$ cat src/rtl/audio_output_arbiter_pkg.sv
`default_nettype none
// ============================================================================
// Module   : audio_output_arbiter_pkg
// Purpose  : Shared constants and state encoding for the buzzer/LED arbiter.
// Revision : 1.0 - initial release
// ============================================================================
package audio_output_arbiter_pkg;

  localparam int c_LED_W    = 7;
  localparam int c_BEEP_IDX = 0;

  typedef enum logic [1:0] {
    ST_IDLE = 2'd0,
    ST_OWN  = 2'd1,
    ST_GAP  = 2'd2
  } arb_state_t;

  function automatic int max_int(input int a, input int b);
    return (a > b) ? a : b;
  endfunction

endpackage
`default_nettype wire

$ cat src/rtl/audio_output_arbiter_rr_picker.sv
`default_nettype none
// ============================================================================
// Module   : audio_output_arbiter_rr_picker
// Purpose  : Round-robin priority encoder over requesters 1..N_REQ-1.
// Revision : 1.0 - initial release
// ============================================================================
module audio_output_arbiter_rr_picker #(
  parameter int N_REQ = 4,
  parameter int IDX_W = 2
) (
  input  logic [N_REQ-1:1] i_req,
  input  logic [IDX_W-1:0] i_ptr,
  output logic             o_valid,
  output logic [IDX_W-1:0] o_idx
);

  int w_cand;

  // i_ptr is always in 1..N_REQ-1, so a single wrap subtraction suffices.
  always_comb begin
    o_valid = 1'b0;
    o_idx   = '0;
    w_cand  = 0;
    for (int k = 0; k < N_REQ - 1; k++) begin
      w_cand = int'(i_ptr) + k;
      if (w_cand > N_REQ - 1) begin
        w_cand = w_cand - (N_REQ - 1);
      end
      if (!o_valid && i_req[w_cand[IDX_W-1:0]]) begin
        o_valid = 1'b1;
        o_idx   = w_cand[IDX_W-1:0];
      end
    end
  end

endmodule
`default_nettype wire

$ cat src/rtl/audio_output_arbiter.sv
`default_nettype none
// ============================================================================
// Module   : audio_output_arbiter
// Purpose  : Grants the shared buzzer and LED bar to one source at a time.
// Revision : 1.0 - initial release
// ============================================================================
module audio_output_arbiter
  import audio_output_arbiter_pkg::*;
#(
  parameter int N_REQ      = 4,
  parameter int HOLD_TICKS = 20,
  parameter int MAX_TICKS  = 200,
  parameter int GAP_CYCLES = 2
) (
  input  logic                     clk,
  input  logic                     rst,
  input  logic                     i_tick,
  input  logic [N_REQ-1:0]         i_req,
  input  logic [N_REQ-1:0]         i_buzzer_in,
  input  logic [c_LED_W*N_REQ-1:0] i_led_in,
  output logic [N_REQ-1:0]         o_grant,
  output logic                     o_buzzer,
  output logic [c_LED_W-1:0]       o_led,
  output logic                     o_busy
);

  localparam int c_IDX_W = (N_REQ > 1) ? $clog2(N_REQ) : 1;
  localparam int c_CNT_W = $clog2(max_int(max_int(HOLD_TICKS, MAX_TICKS), 1)) + 1;
  localparam int c_GAP_W = (GAP_CYCLES > 1) ? $clog2(GAP_CYCLES) : 1;
  localparam logic [c_CNT_W-1:0] c_HOLD     = c_CNT_W'(HOLD_TICKS);
  localparam logic [c_CNT_W-1:0] c_MAX      = c_CNT_W'(MAX_TICKS);
  localparam logic [c_GAP_W-1:0] c_GAP_LAST = c_GAP_W'(GAP_CYCLES - 1);
  localparam logic [c_IDX_W-1:0] c_BEEP     = c_IDX_W'(c_BEEP_IDX);

  arb_state_t          r_state, w_state_nxt;
  logic [N_REQ-1:0]    r_grant, w_grant_nxt;
  logic [c_IDX_W-1:0]  r_owner, w_owner_nxt;
  logic [c_IDX_W-1:0]  r_rr_ptr, w_rr_nxt;
  logic [c_CNT_W-1:0]  r_hold_cnt, w_hold_nxt;
  logic [c_GAP_W-1:0]  r_gap_cnt, w_gap_nxt;
  logic                r_buzzer, w_buzzer_nxt;
  logic [c_LED_W-1:0]  r_led, w_led_nxt;

  logic [c_LED_W-1:0]  w_led_src [N_REQ];
  logic                w_pick_valid;
  logic [c_IDX_W-1:0]  w_pick_idx;
  logic                w_any_req;
  logic [c_IDX_W-1:0]  w_win_idx;
  logic [N_REQ-1:0]    w_win_oh;
  logic [c_IDX_W-1:0]  w_rr_after;
  logic                w_release, w_preempt, w_timeout, w_exit;

  for (genvar gi = 0; gi < N_REQ; gi++) begin : g_led_unpack
    assign w_led_src[gi] = i_led_in[gi*c_LED_W +: c_LED_W];
  end

  audio_output_arbiter_rr_picker #(
    .N_REQ (N_REQ),
    .IDX_W (c_IDX_W)
  ) u_rr_picker (
    .i_req   (i_req[N_REQ-1:1]),
    .i_ptr   (r_rr_ptr),
    .o_valid (w_pick_valid),
    .o_idx   (w_pick_idx)
  );

  assign w_any_req  = i_req[c_BEEP_IDX] | w_pick_valid;
  assign w_win_idx  = i_req[c_BEEP_IDX] ? c_BEEP : w_pick_idx;
  assign w_win_oh   = {{(N_REQ-1){1'b0}}, 1'b1} << w_win_idx;
  assign w_rr_after = (r_owner == c_IDX_W'(N_REQ - 1)) ? c_IDX_W'(1) : r_owner + 1'b1;

  // All exit causes lead to the same GAP entry, so their relative priority
  // has no visible effect; r_grant doubles as the owner's one-hot mask.
  assign w_release = ~i_req[r_owner];
  assign w_preempt = (r_owner != c_BEEP) && i_req[c_BEEP_IDX] && (r_hold_cnt >= c_HOLD);
  assign w_timeout = (MAX_TICKS != 0) && (r_hold_cnt >= c_MAX) && (|(i_req & ~r_grant));
  assign w_exit    = w_release | w_preempt | w_timeout;

  always_comb begin
    w_state_nxt  = r_state;
    w_grant_nxt  = r_grant;
    w_owner_nxt  = r_owner;
    w_rr_nxt     = r_rr_ptr;
    w_hold_nxt   = r_hold_cnt;
    w_gap_nxt    = r_gap_cnt;
    w_buzzer_nxt = 1'b0;
    w_led_nxt    = '0;
    case (r_state)
      ST_IDLE: begin
        if (w_any_req) begin
          w_state_nxt = ST_OWN;
          w_grant_nxt = w_win_oh;
          w_owner_nxt = w_win_idx;
          w_hold_nxt  = '0;
        end
      end
      ST_OWN: begin
        if (w_exit) begin
          w_state_nxt = ST_GAP;
          w_grant_nxt = '0;
          w_gap_nxt   = '0;
          if (r_owner != c_BEEP) begin
            w_rr_nxt = w_rr_after;
          end
        end else begin
          w_buzzer_nxt = i_buzzer_in[r_owner];
          w_led_nxt    = w_led_src[r_owner];
          if (i_tick && (r_hold_cnt != '1)) begin
            w_hold_nxt = r_hold_cnt + 1'b1;
          end
        end
      end
      ST_GAP: begin
        if (r_gap_cnt == c_GAP_LAST) begin
          if (w_any_req) begin
            w_state_nxt = ST_OWN;
            w_grant_nxt = w_win_oh;
            w_owner_nxt = w_win_idx;
            w_hold_nxt  = '0;
          end else begin
            w_state_nxt = ST_IDLE;
          end
        end else begin
          w_gap_nxt = r_gap_cnt + 1'b1;
        end
      end
      default: begin
        w_state_nxt = ST_IDLE;
        w_grant_nxt = '0;
      end
    endcase
  end

  always_ff @(posedge clk) begin
    if (rst) begin
      r_state    <= ST_IDLE;
      r_grant    <= '0;
      r_owner    <= '0;
      r_rr_ptr   <= c_IDX_W'(1);
      r_hold_cnt <= '0;
      r_gap_cnt  <= '0;
      r_buzzer   <= 1'b0;
      r_led      <= '0;
    end else begin
      r_state    <= w_state_nxt;
      r_grant    <= w_grant_nxt;
      r_owner    <= w_owner_nxt;
      r_rr_ptr   <= w_rr_nxt;
      r_hold_cnt <= w_hold_nxt;
      r_gap_cnt  <= w_gap_nxt;
      r_buzzer   <= w_buzzer_nxt;
      r_led      <= w_led_nxt;
    end
  end

  assign o_grant  = r_grant;
  assign o_buzzer = r_buzzer;
  assign o_led    = r_led;
  assign o_busy   = (r_state != ST_IDLE);

endmodule
`default_nettype wire
$ cat config.mk
export PLATFORM = asap7
export DESIGN_NAME = audio_output_arbiter
export DESIGN_NICKNAME = d
export VERILOG_FILES = /design/src/rtl/audio_output_arbiter_pkg.sv /design/src/rtl/audio_output_arbiter_rr_picker.sv /design/src/rtl/audio_output_arbiter.sv
export SDC_FILE = /design/constraint.sdc
export NUM_CORES = 1
export LEC_CHECK = 0
export ABC_CLOCK_PERIOD_IN_PS = 400
export BUFFER_PORTS_ARGS = -buffer_cell BUFx3_ASAP7_75t_R
export CAP_MARGIN = 5
export CORE_AREA = 1 1 8.9 11.1
export CORNER = TC
export CTS_CLUSTER_DIAMETER = 20
export DETAILED_ROUTE_END_ITERATION = 7
export DIE_AREA = 0 0 9.9 12.1
export PLACE_DENSITY = 0.53
export SLEW_MARGIN = 5
export SYNTH_ARGS = -nofsm -noshare
export SYNTH_HDL_FRONTEND = slang
export SYNTH_SLANG_ARGS = --single-unit
$ cat constraint.sdc
# times in ps, capacitances in fF
create_clock -name clk -period 400 [get_ports clk]
set_clock_uncertainty 15 [all_clocks]
set_input_delay 60 -clock clk [delete_from_list [all_inputs] [get_ports clk]]
set_output_delay 60 -clock clk [all_outputs]
set_load 0.5 [all_outputs]
### Word-level counts from Yosys, hierarchy flattened

Cells that the tools add are included.

* register bits after elaboration: 28
* output and inout port bits: 13
* logic and storage cells: 110

* $add $sub $neg: 8
* $lt $le $gt $ge: 10
* equality and inequality tests: 9
* shifts and indexed selects: 1
* mux-type cells: 44
* bitwise gates (word level): 8
* reduce and logical (&&, ||, !) cells: 22

Operators by type and width (number)
* $mux 9: 4
* $pmux 9 s3: 1
* $mux 2: 13
* $bmux 7 s2: 1
* $mux 7: 2
* $lt 2x3->1 const B: 4
* $mux 4: 3
* $pmux 4 s3: 1
* $mux 1: 11
* $bmux 1 s2: 5
* $ne 2x2->1 const B: 5
* $add 9x1->9 const B: 1
* $ge 9x5->1 const B: 1
* $ge 9x8->1 const B: 1
* $ne 9x9->1 const B: 1
* $reduce_bool 2->1: 4
* $gt 3x2->1 const B: 2
* $logic_and 1x1->1: 6
* $pmux 2 s3: 1
* $reduce_and 2->1: 3
* $reduce_and 3->1: 2
* $and 4x4->4: 1
* $eq 2x2->1 const B: 2
* $not 4->4: 1
* 21 further kinds: 26

### Depth between registers and ports, before layout

Gate-level depths: netlist (run 1).

* depth after elaboration: 16
* depth in mapped cells: 7
* depth with buffers taken out: 6

### Modules after synthesis

From an unflattened synthesis (run 1), not the netlist that was laid out.

* cells, all modules: 223
* area, all modules: 25.996 um^2

By module, submodules not included
* audio_output_arbiter: times used 1, cells an instance 212, area each 24.903 um^2, seq. area each 8.165 um^2
* audio_output_arbiter_rr_picker: times used 1, cells an instance 11, area each 1.094 um^2, seq. area each 0.000 um^2

### Least setup slack after synthesis (run 1)

Ideal clock, no wire load.

* kind: register to register
* start point: reg r_owner[1]
* end point: reg r_hold_cnt[2]
* setup time: 21.6 ps
* arrival time: 280.9 ps
* path slack: 82.6 ps
* stages on the path, launching flop included: 7
* buffers on the path: 0
* clock period less this slack: 317.4 ps
* path through: DFFHQNx1 INVx2 OA211x2 OR4x2 AO21x2 OR5x1 AOI21x1

* cells in the longest elaborated chain, start to end: 7
* elaborated cells on any way between the ends: 10
* those cells by class: eq/ne (1); mux (2); bitwise (3); reduce/logical (4)

RTL lines
* from (decl): line audio_output_arbiter.sv:37 `logic [c_IDX_W-1:0] r_owner, w_owner_nxt;`
* from (signal assigned): line audio_output_arbiter.sv:147 `r_owner <= w_owner_nxt;`
* $bmux 1 s2 / $reduce_bool 2->1 (equally long branches): line audio_output_arbiter.sv:74, audio_output_arbiter.sv:75
* $mux 1 (not written as such) / $logic_and 1x1->1 (equally long branches): line audio_output_arbiter.sv:74, audio_output_arbiter.sv:75
* $not 1->1 / $logic_and 1x1->1 (equally long branches): line audio_output_arbiter.sv:74, audio_output_arbiter.sv:75
* $or 1x1->1 * (2 in a row): line audio_output_arbiter.sv:77 `assign w_exit = w_release | w_preempt | w_timeout;`
* $ne 2x2->1 (no line) *
* $reduce_and 4->1 (no line) *
* to (signal assigned): line audio_output_arbiter.sv:149 `r_hold_cnt <= w_hold_nxt;`
* to (decl): line audio_output_arbiter.sv:39 `logic [c_CNT_W-1:0] r_hold_cnt, w_hold_nxt;`

Every way passes the cells marked *; elsewhere a longest branch is shown, timed or not. The select of a mux whose other input is x is not followed.
A chain may end at the register's enable or synchronous reset.

### Final worst setup path (run 1)

* start point: reg r_hold_cnt[6]
* end point: reg r_hold_cnt[2]

* cells in the longest elaborated chain, start to end: 6
* elaborated cells on any way between the ends: 11
* those cells by class: order compare (2); eq/ne (3); bitwise (2); reduce/logical (4)

RTL lines
* $ge 9x5->1: line audio_output_arbiter.sv:75 `assign w_preempt = (r_owner != c_BEEP) && i_req[c_BEEP_IDX] && (r_hold_cnt >= c_HOLD);`
* $logic_and 1x1->1: line audio_output_arbiter.sv:75
* $or 1x1->1 (2 in a row): line audio_output_arbiter.sv:77
* $ne 2x2->1 (no line)
* $reduce_and 4->1 (no line) *

Every way passes the cells marked *; elsewhere a longest branch is shown, timed or not.

==> flow_summary.ini, run 1 <==
[cts]
cts_setup_buffers = 0
ctsResizeCount = 0
clkTransAtPathRegs_ps = 46
worstSkewPairLatency_ps = 52
cts_tree = built
cts.path.max_buffers = 2
root_buffer = BUFx2
ctsHoldBuffers = 0
clkSinkCount = 28
htreeDepth = 1
cts_buffers = 3

[setup_path]
crit_start = r_hold_cnt[6]
crit_fanout = 7
r2r_setup_slack_ps = 63
crit_type = reg -> reg
startpoint_type = flop
critPathCaptureType = flop
crit_path_end = r_hold_cnt[2]
r2r-end = r_hold_cnt[2]
reg2reg_depth = 6
worstPathRequired_ps = 422
cp.arrival_ps = 359
r2r_start = r_hold_cnt[6]

[finish]
drive_gt1_frac = 0.420
area_growth_pct = 23.5
final_net_count = 310
final_common_cell = BUFx3
mostFrequentLayoutCells = BUFx3 (53), INVx1 (30), DFFHQNx1 (28), AO21x1 (24), AND2x2 (21)
antennaDiodeCount = 0
fin_area_um2 = 32.6
instances_no_fill = 343

[global_route]
grt_pass1_wl_um = 948
track_usage = 0.0610
grt_pass1_vias = 2058
grt_remaining_overflow = 0
grt_max_degree = 21

[floorplan]
num_io_pins = 52
die-width_um = 9.90
dieArea_um2 = 120
design.core.area_um2 = 78.2
rows = 37
die_h_um = 12.1
start_util = 0.338

[drt]
routed_wl_um = 578
route.antenna.remaining_nets = 0
drt_iter0_drc = 52
drc_errors = 0
wire_per_inst_um = 1.69
drt_first_pass_iters = 4
vias_per_cell = 6.04
vias = 2071

[sta]
period_share = 0.843
worst_slack_ps = 63.0
fin_crit_ps = 337
drv_slew = 0
hold_viol_final = 0
relSlewSlack = 0.639
max_freq_mhz = 2970
finalSetupViolations = 0
finalSetupTns_ps = 0
tightest_slew_ps = 115
rsz0062_at_grt = no

[synthesis]
synth_fp_nets = 261
synth_cell_type_count = 30
ys_ff_latch = 28
ys_seq_area_frac = 0.309
avgSynthCellArea_um2 = 0.119
synth_cells = 222
synth_top_flop_cell = DFFHQNx1
yosysWarnings = 1
synthesis.area_um2 = 26.4
synth-async-reset-ratio = 0

[power_and_ir_drop]
vdd_drop_max_mv = 1.69
power.leakage_uw = 0.0280
power_density_nw_per_um2 = 8140

[place]
postPlaceCellArea_um2 = 32.4
port_buffers = 51
dpl.hpwl_um = 466
dp.cells = 340
dp_slack_ps = 70.0
gp_congestion = 0.552

[hold_path]
min_path_type = in -> reg

[outcome]
status = finished, final reports clean

[run]
maxCapViolCount = 0
## kinds of logic after synthesis
| kind of cell | after synthesis | share of synthesized area |
|---|---|---|
| and+or+nand+nor | 82 | 0.288 |
| AOI/OAI and AO/OA | 72 | 0.320 |
| buffers and inverters | 40 | 0.0822 |
| DFF | 28 | 0.309 |
## synthesized netlist by cell type, types with 3 or more instances
| library cell | instances | share of area |
|---|---|---|
| AOI22x1 | 3 | 0.017 |
| NOR2x1 | 8 | 0.026 |
| AO22x1 | 4 | 0.020 |
| OA21x2 | 6 | 0.023 |
| OR2x2 | 11 | 0.036 |
| AND3x1 | 10 | 0.033 |
| OA211x2 | 12 | 0.053 |
| OR3x1 | 8 | 0.026 |
| AND4x1 | 5 | 0.019 |
| OAI21x1 | 3 | 0.013 |
| AO221x1 | 6 | 0.033 |
| AO21x1 | 24 | 0.079 |
| DFFHQNx1 | 28 | 0.31 |
| AOI21x1 | 5 | 0.022 |
| NAND2x1 | 11 | 0.036 |
| AND2x2 | 21 | 0.069 |
| INVx1 | 30 | 0.050 |
| NOR3x1 | 4 | 0.024 |
| AOI211x1 | 3 | 0.020 |
| BUFx2 | 7 | 0.019 |
## worst max-delay path, stage by stage (launching register included)
cell,delay (ps)
DFFHQNx1,83
AND4x1,42
AOI221x1,18
OR4x2,58
AO21x2,40
OR5x1,51
AOI21x1,13
## final cells by class
| cell class | count | area (µm²) |
|---|---|---|
| Clock buffer | 3 | 0.219 |
| Fill cell | 454 | 45.6 |
| Inverter | 31 | 1.37 |
| Multi-Input combinational cell | 154 | 16.1 |
| Sequential cell | 28 | 8.16 |
| Tap cell | 74 | 2.16 |
| Timing Repair Buffer | 53 | 4.64 |
## through the flow
stage / util / hold slack (ps) / total power, µW
after floorplan: - / 49.8 / 214
after global placement: 0.415 / 51.1 / 238
after detailed placement: 0.415 / 51.6 / 239
after CTS: 0.417 / 8.94 / 268
after global routing: 0.417 / 8.23 / 278
final: 0.417 / 9.13 / 266
## routing by layer
metal | routed length, µm | global-route usage | vias up
M2 | 211 | 0.117 | 1086
M6 | 0 | 0 | 0
M5 | 18 | 0.0183 | 0
M3 | 305 | 0.137 | 88
M1 | - | - | 873
M4 | 43 | 0.0227 | 24
M7 | 0 | 0 | -
## power by group
part           switching [µW]  total (µW)  internal (µW)
combinational            59.8         124           64.5
clock                    24.4        32.3           7.91
sequential               10.8         109           98.2
## worst min path at each step
stage / from / endpoint / slack [ps] / depth (start not counted)
2_1_floorplan: r_gap_cnt / r_gap_cnt / 50 / 2
3_3_place_gp: r_gap_cnt / r_gap_cnt / 51 / 2
3_5_place_dp: r_gap_cnt / r_gap_cnt / 52 / 2
4_1_cts: rst / o_grant[3] / 9 / 2
5_1_grt: rst / o_grant[1] / 8 / 2
6_report: rst / r_state[1] / 9 / 2
## flip-flops by register name, summed over array words and instances, names as in the netlist
name / cells
r_hold_cnt: 9
o_led: 7
o_grant: 4
r_owner: 2
r_rr_ptr: 2
r_state: 2
o_buzzer: 1
r_gap_cnt: 1
No activity file was read; power rests on OpenSTA's default activity.
==> inputs of run 2 (changes only) <==
ABC_CLOCK_PERIOD_IN_PS = 330   (was 400)
clock period = 330 ps   (was 400 ps; I/O delays follow)
==> run 2 against run 1 <==
Via count up 3.9%. Final area increased by 3.5%. Final cell count grew 3.8%. Sequential share of layout area fell by 0.85 points.
==> flow_summary.ini, run 2 (synthesized netlist as in run 1, its figures left out) <==
[hold_path]
hold_start = rst
min_path_type = in -> reg
hold_end = r_hold_cnt[2]
min_path_cells = 3

[sta]
relSlewSlack = 0.653
finalSetupViolations = 0
period_share = 0.964
holdWs_ps = 12.6
drv_slew = 0
hold_viol_final = 0
finalSetupTns_ps = 0
tightest_slew_ps = 111
max_freq_mhz = 3150
fin_crit_ps = 318
rsz0062_at_grt = no

[cts]
ctsResizeCount = 0
root_buffer = BUFx2
cts_buffers = 3
cts.path.max_buffers = 2
htreeDepth = 1
cts_tree = built
clkSinkCount = 28
clkTransAtPathRegs_ps = 51
worstSkewPairLatency_ps = 54

[drt]
routed_wl_um = 586
wire_per_inst_um = 1.65
vias = 2152
drt_first_pass_iters = 3
drc_errors = 0
vias_per_cell = 6.04
drt_iter0_drc = 30
route.antenna.remaining_nets = 0

[power_and_ir_drop]
vdd_drop_max_mv = 2.13
power_density_nw_per_um2 = 10100
power.leakage_uw = 0.0299

[global_route]
track_usage = 0.0612
grt_pass1_vias = 2116
grt_max_degree = 17
grt_remaining_overflow = 0
grt_pass1_wl_um = 959

[floorplan]
start_util = 0.338
design.core.area_um2 = 78.2
num_io_pins = 52
die_h_um = 12.1
rows = 37
die-width_um = 9.90
dieArea_um2 = 120

[finish]
final_common_cell = BUFx3
final_net_count = 322
fillers = 438
antennaDiodeCount = 0
mostFrequentLayoutCells = BUFx3 (64), INVx1 (30), DFFHQNx1 (28), AO21x1 (24), AND2x2 (21)
fin_area_um2 = 33.8
seqCellArea_um2 = 8.16
area_growth_pct = 27.9
instances_no_fill = 356
largest_register_ffs = 9
largest_register = r_hold_cnt
drive_gt1_frac = 0.447
multi_input_area_um2 = 16.1

[setup_path]
critPathCaptureType = flop
crit_path_max_incr_delay_ps = 80
reg2reg_depth = 6
cp.arrival_ps = 342
startpoint_type = flop
r2r_start = r_hold_cnt[8]
crit_type = reg -> reg
r2r_setup_slack_ps = 12
worstPathRequired_ps = 354
crit_fanout = 7
crit_path_top_delay_cell = DFFHQNx1
path_cells = AND4x1, AOI221x1, OR4x2, AO21x2, OR5x1, AOI21x1
r2r-end = r_hold_cnt[2]

[place]
postPlaceCellArea_um2 = 33.4
dpl.hpwl_um = 472
dp.cells = 351
gp_congestion = 0.542
port_buffers = 51

[run]
maxCapViolCount = 0

[outcome]
status = finished, final reports clean
## run 2: changes by cell type in the layout (fill, tap and decap cells not counted)
cell	change
BUFx2	+1
BUFx3	+11
BUFx4f	+1
## run 2: cell type report
type,count,area share
multi-input cells,154,0.476
inverters,31,0.0406
well taps,74,0.0638
flip-flops and latches,28,0.242
clock buffers,4,0.00992
repair buffers,65,0.168
## run 2: timing repair
item                                   in CTS  in global routing
setup endpoints to repair                   0                  0
hold buffers                                1                  0
endpoints found under the hold margin       5                  0
setup buffers                               0                  0
## run 2: worst max path at each step
stage                       start            end  depth (start not counted)  slack, ps
detailed placement  r_hold_cnt[8]  r_hold_cnt[2]                          6         18
floorplan              r_owner[1]  r_hold_cnt[2]                          6         13
finish              r_hold_cnt[8]  r_hold_cnt[2]                          6         12
CTS                 r_hold_cnt[8]  r_hold_cnt[2]                          6         12
global placement    r_hold_cnt[8]  r_hold_cnt[2]                          6         20
global route        r_hold_cnt[8]  r_hold_cnt[2]                          6          6
## run 2: layer usage
layer / wire, µm / share of wire / GRT usage
M7: 0 / 0 / 0
M4: 43 / 0.073 / 0.0193
M6: 0 / 0 / 0
M5: 23 / 0.039 / 0.0224
M2: 213 / 0.36 / 0.118
M3: 306 / 0.52 / 0.136
## run 2: critical path: cells and delay by family (launching register included)
family           cells  cell delay [ps]
AND/OR/NAND/NOR      3              142
flip-flops           1               80
AO/OA/AOI/OAI        3               66
## run 2: through the flow
step,util,total power (µW),setup slack [ps]
floorplan,-,259,12.6
global placement,0.427,300,20.2
detailed placement,0.427,300,18.0
CTS,0.432,343,11.6
global route,0.432,354,5.91
finish,0.432,341,12.0
## run 2: power by group
group / internal, µW / switching (µW) / total [µW]
clock network: 15.0 / 32.4 / 47.4
registers: 119 / 11.3 / 130
logic: 86.9 / 76.4 / 163
total: 221 / 120 / 341
==> inputs of run 3 (changes only) <==
RECOVER_POWER = 50   (was unset)
==> run 3 against run 2 <==
Hold slack better by 0.050 ps. Highest routed layer unchanged. Sequential share of layout area up 0.14 points. Via count down 0.14%. Die area unchanged. Sequential cell count unchanged. Register-to-register slack about the same. Routed wire length unchanged. Critical endpoint unchanged. Combinational power about the same. Clock-buffer cell count unchanged. Sequential power about the same.
==> flow_summary.ini, run 3 (synthesized netlist as in run 1, its figures left out) <==
[finish]
largest_register = r_hold_cnt
instances_no_fill = 356
mostFrequentLayoutCells = BUFx3 (51), INVx1 (30), DFFHQNx1 (28), AO21x1 (24), AND2x2 (21)
final_common_cell = BUFx3
area_growth_pct = 27.1
final_net_count = 322
antennaDiodeCount = 0
largest_register_ffs = 9
drive_gt1_frac = 0.447

[sta]
finalSetupTns_ps = 0
relSlewSlack = 0.652
finalSetupViolations = 0
fin_crit_ps = 318
tightest_slew_ps = 111
drv_slew = 0
max_freq_mhz = 3140
period_share = 0.964
rsz0062_at_grt = no
hold_viol_final = 0

[floorplan]
start_util = 0.338
design.core.area_um2 = 78.2
die_h_um = 12.1
die-width_um = 9.90
dieArea_um2 = 120
num_io_pins = 52
rows = 37

[drt]
drc_errors = 0
drt_first_pass_iters = 3
vias_per_cell = 6.04
drt-m2-wl_um = 211
wire_per_inst_um = 1.65
vias = 2149
wl_m4_um = 43
drt_iter0_drc = 34
route.antenna.remaining_nets = 0
m3_length_um = 308
routed_wl_um = 586

[place]
gp_congestion = 0.542
port_buffers = 51
dp.cells = 351
dpl.hpwl_um = 472

[setup_path]
crit_path_end = r_hold_cnt[2]
startpoint_type = flop
crit_fanout = 7
crit_start = r_hold_cnt[8]
reg2reg_depth = 6
critPathCaptureType = flop
cp.arrival_ps = 342
r2r-end = r_hold_cnt[2]
crit_type = reg -> reg
r2r_setup_slack_ps = 12
r2r_start = r_hold_cnt[8]
worstPathRequired_ps = 354

[power_and_ir_drop]
comb_power_share = 0.475
p_int_uw = 219
power.leakage_uw = 0.0291
switching_power_uw = 120
power_frac_seq = 0.385
clkPwrFrac = 0.140
power_uw = 339
switching_share = 0.354
vdd_drop_max_mv = 2.12
power_density_nw_per_um2 = 10100

[outcome]
status = finished, final reports clean

[cts]
cts_tree = built
ctsResizeCount = 0
cts_buffers = 3
worstSkewPairLatency_ps = 54
ctsHoldBuffers = 1
root_buffer = BUFx2
cts.path.max_buffers = 2
cts_setup_buffers = 0
clkSinkCount = 28
clkTransAtPathRegs_ps = 51
htreeDepth = 1

[global_route]
grt_remaining_overflow = 0
grt_max_degree = 17
track_usage = 0.0612
grt_pass1_vias = 2116
grt_pass1_wl_um = 959

[run]
maxCapViolCount = 0

[hold_path]
min_path_type = in -> reg
run 3: cell count changes in the layout (fill, tap and decap cells not counted):
cell,before,now
BUFx2,4,17
BUFx3,64,51
run 3: metrics by stage:
step | utilization | setup slack (ps) | hold WS [ps] | cell area [µm²]
2_1_floorplan | - | 12.6 | 49.8 | 26.4
3_3_place_gp | 0.427 | 20.2 | 50.8 | 33.4
3_5_place_dp | 0.427 | 18.0 | 51.6 | 33.4
4_1_cts | 0.432 | 11.6 | 11.9 | 33.8
5_1_grt | 0.430 | 5.91 | 12.1 | 33.6
6_report | 0.430 | 11.9 | 12.7 | 33.6
run 3: how the worst min path moves through the flow:
stage | from | cells past startpoint | to | slack [ps]
CTS | rst | 3 | r_hold_cnt[2] | 12
global route | rst | 3 | r_hold_cnt[2] | 12
detailed placement | r_gap_cnt | 2 | r_gap_cnt | 52
floorplan | r_gap_cnt | 2 | r_gap_cnt | 50
finish | rst | 3 | r_hold_cnt[2] | 13
global placement | r_gap_cnt | 2 | r_gap_cnt | 51
run 3: worst max-delay path, stage by stage (launching register included):
cell	delay [ps]
DFFHQNx1	80
AND4x1	40
AOI221x1	17
OR4x2	51
AO21x2	36
OR5x1	51
AOI21x1	13
run 3: power by group through the flow:
stage / sequential, µW / combinational [µW] / clock [µW]
3_5_place_dp: 135 / 165 / 0
6_report: 130 / 161 / 47.4
3_3_place_gp: 135 / 165 / 0
5_1_grt: 131 / 170 / 50.0
2_1_floorplan: 131 / 128 / 0
4_1_cts: 130 / 165 / 47.8
run 3: metal layers:
layer | part of all wire | track usage | up-vias
M5 | 0.038 | 0.0224 | 0
M6 | 0 | 0 | 0
M3 | 0.53 | 0.136 | 104
M4 | 0.073 | 0.0193 | 25
M2 | 0.36 | 0.118 | 1122
M7 | 0 | 0 | -
M1 | - | - | 898
run 3: cell type report:
type	count	area, µm²
fillers	442	44.6
multi-input cells	154	16.1
flip-flops and latches	28	8.16
repair buffers	65	5.48
well taps	74	2.16
inverters	31	1.37
clock buffers	4	0.335
